<file path="src/rtl/lms_weight_update.sv">
// lms_weight_update: serial LMS coefficient updater for the adaptive filter.
// One shared multiplier, one tap per cycle; coefficients saturate on overflow.
//
// state | meaning
// IDLE  | waiting for start; w_clr clears coefficients here
// ISSUE | x_idx = 0..31, one product captured per cycle
// DRAIN | last product retires into the coefficient array
// DONE  | one-cycle done pulse, sat_flag valid
module lms_weight_update #(
  parameter int TAPS     = 32,
  parameter int XW       = 14,
  parameter int WW       = 32,
  parameter int MU_SHIFT = 4
) (
  input  logic                 clk,
  input  logic                 rstn,
  input  logic                 start,
  input  logic signed [XW-1:0] e,
  output logic [4:0]           x_idx,
  input  logic signed [XW-1:0] x_data,
  input  logic                 w_clr,
  input  logic [4:0]           w_rd_idx,
  output logic [WW-1:0]        w_rd_data,
  output logic                 busy,
  output logic                 done,
  output logic                 sat_flag
);

  localparam int PW = 2 * XW;

  typedef enum logic [1:0] {IDLE, ISSUE, DRAIN, DONE} state_t;

  state_t                state_q, state_d;
  logic [4:0]            cnt_q;
  logic signed [XW-1:0]  e_q;
  logic signed [PW-1:0]  prod_q;
  logic signed [PW-1:0]  prod_d;
  logic [4:0]            idx_q;
  logic                  vld_q;
  logic                  sat_q;
  logic signed [WW-1:0]  w_q [TAPS];

  logic                  accept;
  logic                  clear;
  logic signed [PW-1:0]  shifted;
  logic signed [WW:0]    delta;
  logic signed [WW:0]    sum;
  logic                  ovf;
  logic signed [WW-1:0]  wr_val;

  assign accept    = (state_q == IDLE) && start;
  assign clear     = (state_q == IDLE) && !start && w_clr;
  assign x_idx     = (state_q == ISSUE) ? cnt_q : 5'd0;
  assign busy      = (state_q != IDLE);
  assign done      = (state_q == DONE);
  assign sat_flag  = sat_q;
  assign w_rd_data = w_q[w_rd_idx];
  assign prod_d    = PW'(e_q) * PW'(x_data);

  // Write-stage arithmetic: one guard bit on the sum detects overflow.
  always_comb begin
    shifted = prod_q >>> MU_SHIFT;
    delta   = (WW+1)'(shifted);
    sum     = (WW+1)'(w_q[idx_q]) + delta;
    ovf     = (sum[WW] != sum[WW-1]);
    wr_val  = sum[WW-1:0];
    if (ovf) begin
      wr_val = sum[WW] ? {1'b1, {(WW-1){1'b0}}} : {1'b0, {(WW-1){1'b1}}};
    end
  end

  // State register.
  always_ff @(posedge clk or negedge rstn) begin
    if (!rstn) state_q <= IDLE;
    else       state_q <= state_d;
  end

  // Next-state logic.
  always_comb begin
    state_d = state_q;
    case (state_q)
      IDLE:    if (start) state_d = ISSUE;
      ISSUE:   if (cnt_q == 5'(TAPS - 1)) state_d = DRAIN;
      DRAIN:   state_d = DONE;
      DONE:    state_d = IDLE;
      default: state_d = IDLE;
    endcase
  end

  // Issue pipeline: latch error, step the tap counter, capture one product per cycle.
  always_ff @(posedge clk or negedge rstn) begin
    if (!rstn) begin
      e_q    <= '0;
      cnt_q  <= '0;
      prod_q <= '0;
      idx_q  <= '0;
      vld_q  <= 1'b0;
    end else begin
      vld_q <= (state_q == ISSUE);
      if (accept) begin
        e_q   <= e;
        cnt_q <= '0;
      end else if (state_q == ISSUE) begin
        prod_q <= prod_d;
        idx_q  <= cnt_q;
        cnt_q  <= cnt_q + 5'd1;
      end
    end
  end

  // Coefficient array: idle clear or one saturated write per retired product.
  always_ff @(posedge clk or negedge rstn) begin
    if (!rstn) begin
      for (int i = 0; i < TAPS; i++) w_q[i] <= '0;
    end else if (clear) begin
      for (int i = 0; i < TAPS; i++) w_q[i] <= '0;
    end else if (vld_q) begin
      w_q[idx_q] <= wr_val;
    end
  end

  // Saturation flag: cleared on accept, sticky for the rest of the pass.
  always_ff @(posedge clk or negedge rstn) begin
    if (!rstn)              sat_q <= 1'b0;
    else if (accept)        sat_q <= 1'b0;
    else if (vld_q && ovf)  sat_q <= 1'b1;
  end

endmodule
</file>
<file path="config.mk">
export PLATFORM = asap7
export DESIGN_NAME = lms_weight_update
export DESIGN_NICKNAME = d
export VERILOG_FILES = /design/src/rtl/lms_weight_update.sv
export SDC_FILE = /design/constraint.sdc
export NUM_CORES = 2
export LEC_CHECK = 0
export BUFFER_PORTS_ARGS = -buffer_cell BUFx2_ASAP7_75t_R
export CORE_ASPECT_RATIO = 2
export CORE_MARGIN = 0.5
export CORE_UTILIZATION = 60
export CORNER = WC
export CTS_BUF_LIST = BUFx8_ASAP7_75t_R BUFx16f_ASAP7_75t_R
export CTS_CLUSTER_DIAMETER = 50
export DETAILED_ROUTE_END_ITERATION = 10
export GPL_TIMING_DRIVEN = 1
export PLACE_DENSITY = 0.79
export SYNTH_ARGS = -nofsm -noshare
export SYNTH_HDL_FRONTEND = slang
export SYNTH_SLANG_ARGS = --single-unit
</file>
<file path="constraint.sdc">
# times in ps, capacitances in fF
create_clock -name clk -period 1920 [get_ports clk]
set_clock_uncertainty 10 [all_clocks]
set_input_delay 480 -clock clk [delete_from_list [all_inputs] [get_ports clk]]
set_output_delay 480 -clock clk [all_outputs]
set_load 10 [all_outputs]
</file>
<file path="asap7_excerpts/config.mk">
# From asap7/config.mk (excerpt)
# The design's config.mk overrides what is set with ?=.
export DONT_USE_CELLS          = *x1p*_ASAP7* *xp*_ASAP7*
export DONT_USE_CELLS          += SDF* ICG*
export IO_PLACER_H             ?= M4
export IO_PLACER_V             ?= M5
export MIN_ROUTING_LAYER       ?= M2
export MIN_CLK_ROUTING_LAYER   ?= M4
export MAX_ROUTING_LAYER       ?= M7
</file>
<file path="asap7_excerpts/tech.lef">
# From asap7/lef/asap7_tech_1x_201209.lef (excerpt)
LAYER M2
  TYPE ROUTING ;
  DIRECTION HORIZONTAL ;
  WIDTH 0.018 ;
  PITCH 0.045 0.036 ;
END M2
LAYER M3
  TYPE ROUTING ;
  DIRECTION VERTICAL ;
  PITCH 0.036 ;
  WIDTH 0.018 ;
END M3
LAYER M4
  TYPE ROUTING ;
  DIRECTION HORIZONTAL ;
  PITCH 0.048 ;
  WIDTH 0.024 ;
END M4
LAYER M5
  TYPE ROUTING ;
  DIRECTION VERTICAL ;
  PITCH 0.048 ;
  WIDTH 0.024 ;
END M5
LAYER M6
  TYPE ROUTING ;
  DIRECTION HORIZONTAL ;
  PITCH 0.064 ;
  WIDTH 0.032 ;
END M6
LAYER M7
  TYPE ROUTING ;
  DIRECTION VERTICAL ;
  PITCH 0.064 ;
  WIDTH 0.032 ;
  TYPE ROUTING ;
  DIRECTION VERTICAL ;
END M7
# From asap7/lef/asap7sc7p5t_28_R_1x_220121a.lef (excerpt)
SITE asap7sc7p5t
  CLASS CORE ;
  SIZE 0.054 BY 0.270 ;
END asap7sc7p5t
</file>
<file path="asap7_excerpts/setRC.tcl">
# From asap7/setRC.tcl (excerpt)
# Resistance in kohm and capacitance in fF, per um of wire. Final timing uses extracted values instead.
set_layer_rc -layer M2 -resistance 4.62311E-02 -capacitance 1.84542E-01
set_layer_rc -layer M3 -resistance 3.63251E-02 -capacitance 1.53955E-01
set_layer_rc -layer M4 -resistance 2.03083E-02 -capacitance 1.89434E-01
set_layer_rc -layer M5 -resistance 1.93005E-02 -capacitance 1.71593E-01
set_layer_rc -layer M6 -resistance 1.18619E-02 -capacitance 1.76146E-01
set_layer_rc -layer M7 -resistance 1.25311E-02 -capacitance 1.47030E-01
set_wire_rc -signal -resistance 3.23151E-02 -capacitance 1.73323E-01
set_wire_rc -clock -resistance 5.13971E-02 -capacitance 1.44549E-01
</file>
<file path="asap7_excerpts/cells.lib">
/* Excerpt of the cell library that the flow read, with its values unchanged. Cells: for some kinds
   of gate, the type with the most total area after synthesis. Some cells of the worst setup path
   after layout are included. Delay tables are given for some arcs of that path, cut to the rows and
   columns near its slews and loads. Where several tables fit an arc's edges, the slowest sets its
   delay; tables that set no delay on this path are left out. Units and nominal conditions, the same
   in each file, are given once. Other cells, attributes and tables are omitted. */
/* asap7/lib/NLDM/asap7sc7p5t_AO_RVT_SS_nldm_211120.lib.gz */
library (asap7sc7p5t_AO_RVT_SS_nldm_211120) {
  delay_model : table_lookup;
  capacitive_load_unit (1,ff);
  leakage_power_unit : "1pW";
  time_unit : "1ps";
  voltage_unit : "1V";
  input_threshold_pct_fall : 50;
  input_threshold_pct_rise : 50;
  nom_temperature : 100;
  nom_voltage : 0.63;
  output_threshold_pct_fall : 50;
  output_threshold_pct_rise : 50;
  slew_lower_threshold_pct_fall : 10;
  slew_lower_threshold_pct_rise : 10;
  slew_upper_threshold_pct_fall : 90;
  slew_upper_threshold_pct_rise : 90;
  operating_conditions (PVT_0P63V_100C) {
    process : 1;
    temperature : 100;
    voltage : 0.63;
  }
  lu_table_template (delay_template_7x7_x1) {
    variable_1 : input_net_transition;
    variable_2 : total_output_net_capacitance;
  }
  cell (AO21x1_ASAP7_75t_R) {
    area : 0.08748;
    pin (Y) {
      direction : output;
      function : "(A1 * A2) + (B)";
      timing () {
        related_pin : "A2";
        timing_sense : positive_unate;
        timing_type : combinational;
        cell_fall (delay_template_7x7_x1) {
          index_1 ("10, 20");
          index_2 ("0.72, 1.44");
          values ( \
            "29.8134, 34.3991", \
            "32.7014, 37.2763" \
          );
        }
      }
    }
    pin (A1) {
      direction : input;
      capacitance : 0.514506;
    }
    pin (A2) {
      direction : input;
      capacitance : 0.528252;
    }
    pin (B) {
      direction : input;
      capacitance : 0.529141;
    }
  }
}
/* asap7/lib/NLDM/asap7sc7p5t_INVBUF_RVT_SS_nldm_220122.lib.gz */
library (asap7sc7p5t_INVBUF_RVT_SS_nldm_211120) {
  lu_table_template (delay_template_7x7_x1) {
    variable_1 : input_net_transition;
    variable_2 : total_output_net_capacitance;
  }
  cell (INVx1_ASAP7_75t_R) {
    area : 0.04374;
    pin (Y) {
      direction : output;
      function : "!A";
      timing () {
        related_pin : "A";
        timing_sense : negative_unate;
        timing_type : combinational;
        cell_rise (delay_template_7x7_x1) {
          index_1 ("20, 40, 80");
          index_2 ("0.72, 1.44, 2.88, 5.76");
          values ( \
            "15.21, 20.0288, 29.3156, 47.7034", \
            "20.1677, 26.8262, 36.9058, 55.3468", \
            "26.7299, 36.0015, 49.924, 70.5385" \
          );
        }
      }
    }
    pin (A) {
      direction : input;
      capacitance : 0.578766;
    }
  }
}
/* asap7/lib/NLDM/asap7sc7p5t_OA_RVT_SS_nldm_211120.lib.gz */
library (asap7sc7p5t_OA_RVT_SS_nldm_211120) {
  lu_table_template (delay_template_7x7_x1) {
    variable_1 : input_net_transition;
    variable_2 : total_output_net_capacitance;
  }
  cell (OA211x2_ASAP7_75t_R) {
    area : 0.11664;
    pin (Y) {
      direction : output;
      function : "(A1 * B * C) + (A2 * B * C)";
      timing () {
        related_pin : "B";
        timing_sense : positive_unate;
        timing_type : combinational;
        when : "(A1 * !A2 * C)";
        cell_fall (delay_template_7x7_x1) {
          index_1 ("5, 10, 20");
          index_2 ("2.88, 5.76");
          values ( \
            "58.8562, 68.9501", \
            "60.556, 70.6417", \
            "63.7964, 73.8898" \
          );
        }
      }
    }
    pin (A1) {
      direction : input;
      capacitance : 0.452518;
    }
    pin (A2) {
      direction : input;
      capacitance : 0.481403;
    }
    pin (B) {
      direction : input;
      capacitance : 0.364942;
    }
    pin (C) {
      direction : input;
      capacitance : 0.375156;
    }
  }
  cell (OAI22x1_ASAP7_75t_R) {
    area : 0.1458;
    leakage_power () {
      value : 2409.13;
    }
    pin (Y) {
      direction : output;
      function : "(!A1 * !A2) + (!B1 * !B2)";
    }
    pin (A1) {
      direction : input;
      capacitance : 0.986373;
    }
    pin (A2) {
      direction : input;
      capacitance : 1.12479;
    }
    pin (B1) {
      direction : input;
      capacitance : 0.900174;
    }
    pin (B2) {
      direction : input;
      capacitance : 1.03847;
    }
  }
}
/* asap7/lib/NLDM/asap7sc7p5t_SEQ_RVT_SS_nldm_220123.lib */
library (asap7sc7p5t_SEQ_RVT_SS_nldm_220123) {
  cell (DFFASRHQNx1_ASAP7_75t_R) {
    area : 0.37908;
    leakage_power () {
      value : 4004.39;
    }
    pin (QN) {
      direction : output;
      function : "IQN";
    }
    pin (CLK) {
      direction : input;
      capacitance : 0.433982;
    }
    pin (D) {
      direction : input;
      capacitance : 0.527811;
    }
    pin (RESETN) {
      direction : input;
      capacitance : 0.704025;
    }
    pin (SETN) {
      direction : input;
      capacitance : 1.02641;
    }
    ff (IQN,IQNN) {
      clear : "!SETN";
      clocked_on : "CLK";
      next_state : "!D";
      preset : "!RESETN";
    }
  }
}
/* asap7/lib/NLDM/asap7sc7p5t_SIMPLE_RVT_SS_nldm_211120.lib.gz */
library (asap7sc7p5t_SIMPLE_RVT_SS_nldm_211120) {
  lu_table_template (delay_template_7x7_x1) {
    variable_1 : input_net_transition;
    variable_2 : total_output_net_capacitance;
  }
  cell (FAx1_ASAP7_75t_R) {
    area : 0.20412;
    pin (CON) {
      direction : output;
      function : "(!A * !B) + (!A * !CI) + (!B * !CI)";
    }
    pin (SN) {
      direction : output;
      function : "(A * B * !CI) + (A * !B * CI) + (!A * B * CI) + (!A * !B * !CI)";
      timing () {
        related_pin : "A";
        timing_sense : non_unate;
        timing_type : combinational;
        cell_fall (delay_template_7x7_x1) {
          index_1 ("20, 40");
          index_2 ("0.72, 1.44, 2.88, 5.76, 11.52");
          values ( \
            "62.1403, 84.2027, 127.957, 214.757, 389.05", \
            "67.2627, 89.4454, 133.214, 220.498, 394.472" \
          );
        }
      }
    }
    pin (A) {
      direction : input;
      capacitance : 1.68142;
    }
    pin (B) {
      direction : input;
      capacitance : 1.83977;
    }
    pin (CI) {
      direction : input;
      capacitance : 1.3961;
    }
  }
  cell (NAND2x1_ASAP7_75t_R) {
    area : 0.08748;
    leakage_power () {
      value : 1019.9;
    }
    pin (Y) {
      direction : output;
      function : "(!A) + (!B)";
      timing () {
        related_pin : "A";
        timing_sense : negative_unate;
        timing_type : combinational;
        cell_fall (delay_template_7x7_x1) {
          index_1 ("20, 40");
          index_2 ("1.44, 2.88, 5.76");
          values ( \
            "18.1063, 24.5065, 37.1576", \
            "22.4295, 29.7093, 42.6" \
          );
        }
      }
    }
    pin (A) {
      direction : input;
      capacitance : 0.924899;
    }
    pin (B) {
      direction : input;
      capacitance : 0.924444;
    }
  }
  cell (OR2x2_ASAP7_75t_R) {
    area : 0.08748;
    pin (Y) {
      direction : output;
      function : "(A) + (B)";
      timing () {
        related_pin : "A";
        timing_sense : positive_unate;
        timing_type : combinational;
        cell_fall (delay_template_7x7_x1) {
          index_1 ("10, 20, 40");
          index_2 ("1.44, 2.88");
          values ( \
            "36.8618, 42.101", \
            "39.4118, 44.6492", \
            "44.2834, 49.4875" \
          );
        }
      }
    }
    pin (A) {
      direction : input;
      capacitance : 0.473034;
    }
    pin (B) {
      direction : input;
      capacitance : 0.486821;
    }
  }
  cell (XOR2x2_ASAP7_75t_R) {
    area : 0.16038;
    pin (Y) {
      direction : output;
      function : "(A * !B) + (!A * B)";
      timing () {
        related_pin : "B";
        timing_sense : negative_unate;
        timing_type : combinational;
        when : "A";
        cell_rise (delay_template_7x7_x1) {
          index_1 ("10, 20, 40, 80, 160, 320");
          index_2 ("1.44, 2.88");
          values ( \
            "49.7618, 55.7399", \
            "53.2917, 59.2748", \
            "59.9333, 65.8999", \
            "69.838, 75.7896", \
            "83.8464, 89.8655", \
            "102.934, 108.948" \
          );
        }
      }
    }
    pin (A) {
      direction : input;
      capacitance : 0.847255;
    }
    pin (B) {
      direction : input;
      capacitance : 0.901156;
    }
  }
}
</file>
* Word level (Yosys, flattened, before mapping) *
Cells that the tools add are included.

storage, ports and cells
  word-level logic and storage cells = 89
  output and inout bits = 40
  bits of input ports = 37
  register bits after elaboration = 1080

cells by class
  mux-type cells = 21
  bitwise operators = 3
  reduce and logical (&&, ||, !) cells = 13
  $lt $le $gt $ge = 3
  $mul = 1
  add/subtract/negate cells = 2
  eq/ne operators = 7

operators by type and width
  cell                                                 count
  two-way mux 1024 bit                                 2
  bitwise mux 1024 bit                                 1
  binary-select mux 32 bit (select 5 bit)              2
  two-way mux 32 bit                                   7
  demux 32 bit (select 5 bit)                          1
  adder 32 x 24 -> 33 bit                              1
  multiplier 14 x 14 -> 28 bit                         1
  two-way mux 5 bit                                    3
  >= comparator 6 bit, second input constant           2
  NOT 5 -> 6 bit                                       2
  case mux 2 bit (4 select lines)                      1
  nonzero test 2 bit                                   4
  < comparator 6 x 1 -> 1 bit, second input constant   1
  adder 5 x 1 -> 5 bit, second input constant          1
  equality test 5 bit, second input constant           1
  logical AND 1 bit                                    5
  equality test 2 bit, second input constant           2
  two-way mux 2 bit                                    2
  != test 2 bit, second input constant                 2
  AND reduction 2 bit                                  2
  equality test 2 x 1 -> 1 bit, second input constant  1
  zero test 2 bit                                      1
  two-way mux 1 bit                                    2
  zero test 1 bit                                      1
  2 further kinds                                      2

* Depth between registers and ports, before layout *
  depth in word-level cells = 10
  mapped depth = 34
  gate-level depth less buffers = 26

* Worst setup path before layout *
OpenSTA, ideal clock, no wires.

  path type = input-to-reg
  start point = input x_data[2]
  end point = register prod_q[27]
  buffers on the path = 2
  library setup time = 34.3 ps
  cell stages on the path = 27
  path slack = 118.0 ps
  arrival = 1757.6 ps
  cells stage by stage = BUFx2 > BUFx2 > AND2x2 > FAx1 > INVx1 > FAx1 > INVx1 > FAx1 > INVx1 > FAx1 > INVx1 > FAx1 > INVx1 > FAx1 > XNOR2x2 > OR2x2 > OR3x1 > AO21x1 > OA221x2 > OR5x1 > AND4x1 > OA31x2 > OA21x2 > MAJx2 > AO21x1 > XNOR2x2 > OA21x2

on the way
  cells in the longest elaborated chain, start to end = 1

RTL lines
  what                          RTL line  source
  from (decl)                   20        input logic signed [XW-1:0] x_data,
  multiplier 14 x 14 -> 28 bit  58        assign prod_d = PW'(e_q) * PW'(x_data);
  to (signal assigned)          104       prod_q <= prod_d;
  to (decl)                     36        logic signed [PW-1:0] prod_q;

No other way between the ends.
A chain may end at the register's enable or synchronous reset.

* Final worst setup path *
  start point = input x_data[4]
  end point = register prod_q[24]

Same word-level chain as after synthesis.

* Use of the excerpt's cells after synthesis *
cells by type
  library cell                   count  total area (um^2)
  DFFASRHQNx1                    1076   407.890
  OAI22x1                        1029   150.028
  OA211x2                        924    107.775
  NAND2x1                        874    76.458
  AO21x1                         649    56.775
  INVx1                          998    43.653
  FAx1                           175    35.721
  XOR2x2                         41     6.576
  OR2x2                          55     4.811
  types not in the excerpt (39)  2272   217.679
  total                          8093   1107.366

* Worst setup path after layout, arc by arc *
Loads are pin plus wire capacitance. Wire resistance can move a delay away from a plain table lookup.

start of the path
  path type = input-to-reg
  input arrival = 480.0 ps

arc by arc
  library cell  pins       edges         input wire delay (ps)  slew at the input (ps)  output load (fF)  cell delay (ps)
  BUFx2         A to Y     rise to rise  0.0                    0.1                     5.10              35.1
  BUFx2         A to Y     rise to rise  0.6                    43.2                    8.11              59.2
  AND2x2        B to Y     rise to rise  1.5                    66.5                    2.09              47.8
  FAx1          B to SN    rise to fall  0.2                    27.3                    2.03              103.0
  FAx1          B to SN    fall to fall  0.2                    101.4                   1.80              117.9
  FAx1          A to CON   fall to rise  0.1                    92.1                    0.76              50.0
  FAx1          CON to SN  rise to fall  0.0                    67.5                    0.74              29.7
  INVx1         A to Y     fall to rise  0.1                    52.6                    1.80              32.5
  FAx1          A to SN    rise to fall  0.1                    39.7                    0.64              64.8
  INVx1         A to Y     fall to rise  0.0                    38.2                    1.87              29.1
  FAx1          B to SN    rise to fall  0.1                    36.4                    0.69              64.6
  INVx1         A to Y     fall to rise  0.1                    40.2                    1.72              28.8
  FAx1          A to SN    rise to fall  0.1                    34.9                    5.84              217.6
  XOR2x2        B to Y     fall to rise  0.9                    181.4                   1.98              88.6
  NAND2x1       A to Y     rise to fall  0.2                    29.7                    1.79              21.8
  OR2x2         A to Y     fall to fall  0.1                    24.9                    0.56              37.4
  AO21x1        A2 to Y    fall to fall  0.0                    13.1                    0.41              28.7
  OA211x2       B to Y     fall to fall  0.0                    12.1                    3.54              63.3
  AO21x1        A1 to Y    fall to fall  0.7                    35.7                    2.68              50.0
  OA21x2        A1 to Y    fall to fall  0.3                    35.2                    1.45              43.5
  OR2x2         A to Y     fall to fall  0.1                    17.9                    1.24              38.1
  OA21x2        A1 to Y    fall to fall  0.1                    16.3                    0.96              37.3
  XOR2x2        B to Y     fall to rise  0.0                    15.2                    0.58              48.0
  OA21x2        A2 to Y    rise to rise  0.0                    14.0                    0.83              30.0

end of the path
  arrival = 1852.5 ps
  data required time = 2003.4 ps
  path slack = 150.9 ps

==> metrics.log <==
[metrics] post-synthesis average cell area: 0.137 µm²
[metrics] global-route congestion overflow total: 0
[metrics] most used cell along the critical path: FAx1
[metrics] core footprint: 0.00183 mm²
[metrics] hold crit path type: register to register
[metrics] die area: 0.00194 mm²
[metrics] Root Buffer: BUFx16f
[metrics] share of the synthesized area in the top cell type: 0.368
[metrics] total setup violations reported at the end of the flow: 0
[metrics] Max clock buf depth: 3
[metrics] Initial DRC Count: 3084
[metrics] normalized max-slew margin: -0.121
[metrics] # rows: 224
[metrics] data arrival time at the worst-slack endpoint: 1853 ps
[metrics] critical path cell sequence: BUFx2 -> BUFx2 -> AND2x2 -> FAx1 -> FAx1 -> FAx1 -> INVx1 -> FAx1 -> INVx1 -> FAx1 -> INVx1 -> FAx1 -> XOR2x2 -> NAND2x1 -> OR2x2 -> AO21x1 -> OA211x2 -> AO21x1 -> OA21x2 -> OR2x2 -> OA21x2 -> XOR2x2 -> OA21x2
[metrics] P&R area growth vs syn: 4.17%
[metrics] die span in y: 61.8 µm
[metrics] combined area of all synthesized cells: 0.00111 mm²
[metrics] total vias in the final route: 87.4k
[metrics] CP peak stage delay: 218 ps
[metrics] final setup TNS: 0 ps
[metrics] endpoint required time on the critical path: 2003 ps
[metrics] diodes inserted: 0
[metrics] die width: 31.4 µm
[metrics] initial standard-cell utilization of the core: 0.604
[metrics] Remaining DRCs: 0
[metrics] synthesized instance count: between 8k and 9k
[metrics] count of unique library cells instantiated by Yosys: 48
[metrics] most frequent cell after synthesis: DFFASRHQNx1
[metrics] count of buffers added by post-CTS timing repair for setup: 0
[metrics] maximum operating frequency: approximately 570 MHz
[metrics] maximum number of pins on one net before global-route repair: 111
[metrics] number of levels in the clock H-tree: 2
[metrics] Synth Flop Type: DFFASRHQNx1
[metrics] fraction of layout instances using a drive strength above 1: 0.249
[metrics] transition time at the pin with the least slew margin: ~360 ps
[metrics] # hold bufs at CTS: 0
[metrics] setup repair after global routing missed its margin: no
[metrics] count of buffer and inverter cells on the critical path: 5
[metrics] Routed Antenna Nets: 0
[metrics] router iterations before antenna repair: 5
[metrics] status: complete, but fails checks
[metrics] failing checks: max-slew violations
[metrics] aggregate global-route resource usage: 0.214
[metrics] clock slew seen by the registers of the worst setup and hold paths: 26 ps
[metrics] Reg2Reg Setup Slack: 166 ps
[metrics] slowest CP cell: FAx1
[metrics] total stage count of the critical path: 23
[metrics] async set or reset register ratio after synthesis: 1.00
[metrics] Area contributors post-synth: DFFASRHQNx1 (37%), OAI22x1 (14%), OA211x2 (9.7%)
[metrics] number of warnings reported in the yosys synthesis log: 1
[metrics] CTS tree: built
[metrics] Worst Path Max Fanout: 11
[metrics] Boundary Pins: between 70 and 80
[metrics] final worst path period share: 0.921
[metrics] cell type with the largest total area after synthesis: DFFASRHQNx1
[metrics] final wirelength: about 36 mm
[metrics] post-route M2 wirelength: 7.45 mm
[metrics] Critical Path End Type: register
[metrics] total half-perimeter wirelength after legalization and detailed placement: 22.5 mm
[metrics] Slew Limit Fails: between 40 and 50
[metrics] CTS sink count: 1076
[metrics] time the worst path needs with I/O delays and setup: 1769 ps
[metrics] Seq/Total Area, Yosys: 0.368
[metrics] category of the most critical setup path: input port to register
[metrics] port buffer count: 76
[metrics] wire length of the first global-routing pass: 49.5 mm
[metrics] start of the worst register-to-register path: idx_q[1]
[metrics] Avg Vias per Cell: 9.42
[metrics] worst setup path startpoint: x_data[4]
[metrics] fin nets: 8890
[metrics] M3 wire len: 18.8 mm
[metrics] vias in the first global route: 76.6k
[metrics] reg2reg path depth: 24
[metrics] Fin. Hold Viols: 0
[metrics] CP Launch Type: input port
[metrics] terminus of the critical flop-to-flop path: w_q[158]
[metrics] endpoint of the worst setup timing path: prod_q[24]
[metrics] number of flip-flops and latches in the synthesized netlist: 1076
[metrics] maximum capacitance violations: 0
[metrics] Final Wtd Congestion: 0.632
[metrics] Worst-Skew Late Latency: 135 ps
[metrics] amount of wire on M4 after detailed routing: 6.25 mm
[metrics] Resized cells post-CTS: 0
[metrics] number of buffers inserted during clock tree synthesis: 53
[metrics] Post-synth top cells: DFFASRHQNx1 (1076), OAI22x1 (1029), INVx1 (998), OA211x2 (924), NAND2x1 (874)
[metrics] Avg WL per Cell: 3.84 µm
[metrics] critical path's top delay family: adder cells
==> flip-flops by register name (all words and copies together) (netlist names) <==
register / count
idx_q: 5
e_q: 14
prod_q: 24
vld_q: 1
state_q: 2
sat_flag: 1
cnt_q: 5
w_q: 1024
==> kinds of logic (layout without fill, tap and decap cells) <==
group | count (synthesis) | in the layout | share of synthesized area
fa+ha+maj | 247 | 247 | 0.0408
flops | 1076 | 1076 | 0.368
compound gates | 2979 | 2979 | 0.323
other cells | 1 | 1076 | 0.0000395
xor+xnor | 167 | 167 | 0.0242
buf+inv | 1869 | 1422 | 0.104
simple gates | 1754 | 1754 | 0.140
==> cell usage in the layout (no fill, tap or decap), types with 54 or more instances in the layout <==
cell,netlist,layout
AND2x2,204,204
AND3x1,66,66
AO21x1,649,611
BUFx16f,0,54
BUFx2,725,156
BUFx3,78,63
BUFx5,0,76
DFFASRHQNx1,1076,1076
FAx1,175,175
INVx1,998,1003
MAJx2,72,72
NAND2x1,874,874
NOR2x1,305,305
OA211x2,924,924
OA21x2,268,268
OAI22x1,1029,1029
OR2x2,55,55
OR3x1,173,173
TIEHIx1,1,1076
XNOR2x2,123,123
==> per-layer routing <==
layer / global-route usage / part of all wire
M7: 0.00549 / 0.0032
M6: 0.00132 / 0.0021
M5: 0.107 / 0.083
M4: 0.0576 / 0.18
M3: 0.480 / 0.53
M2: 0.396 / 0.21
==> worst min-delay path by stage <==
stage,slack (ps),cells after the start,end,startpoint
floorplan,70,1,w_q[120],w_q[120]
global placement,73,1,w_q[1],w_q[1]
detailed placement,74,1,w_q[504],w_q[504]
CTS,73,1,w_q[504],w_q[504]
global route,75,1,w_q[507],w_q[507]
finish,73,1,w_q[19],w_q[19]
==> area by class of cell <==
class	instances	area, µm²
tie	1076	47.1
sequential	1076	408
inverter	1001	44.2
clock inverter	35	3.62
clock buffer	63	18.9
tap	561	16.4
timing repair buffer	323	30.2
multi-input combinational	5147	585
fill	9297	679
==> through the flow <==
step	util	hold slack (ps)	setup slack, ps	area [µm²]	cells
after floorplan	-	69.5	118	1150	9168
after global placement	0.617	72.8	33.7	1130	9181
after detailed placement	0.617	73.7	18.9	1130	9181
after CTS	0.629	73.2	114	1150	9279
after global routing	0.630	74.5	110	1150	9282
final	0.630	73.0	151	1150	9282
Power is not shown: default switching activity piles up to over one toggle a cycle in this logic, so the estimate is an artifact.
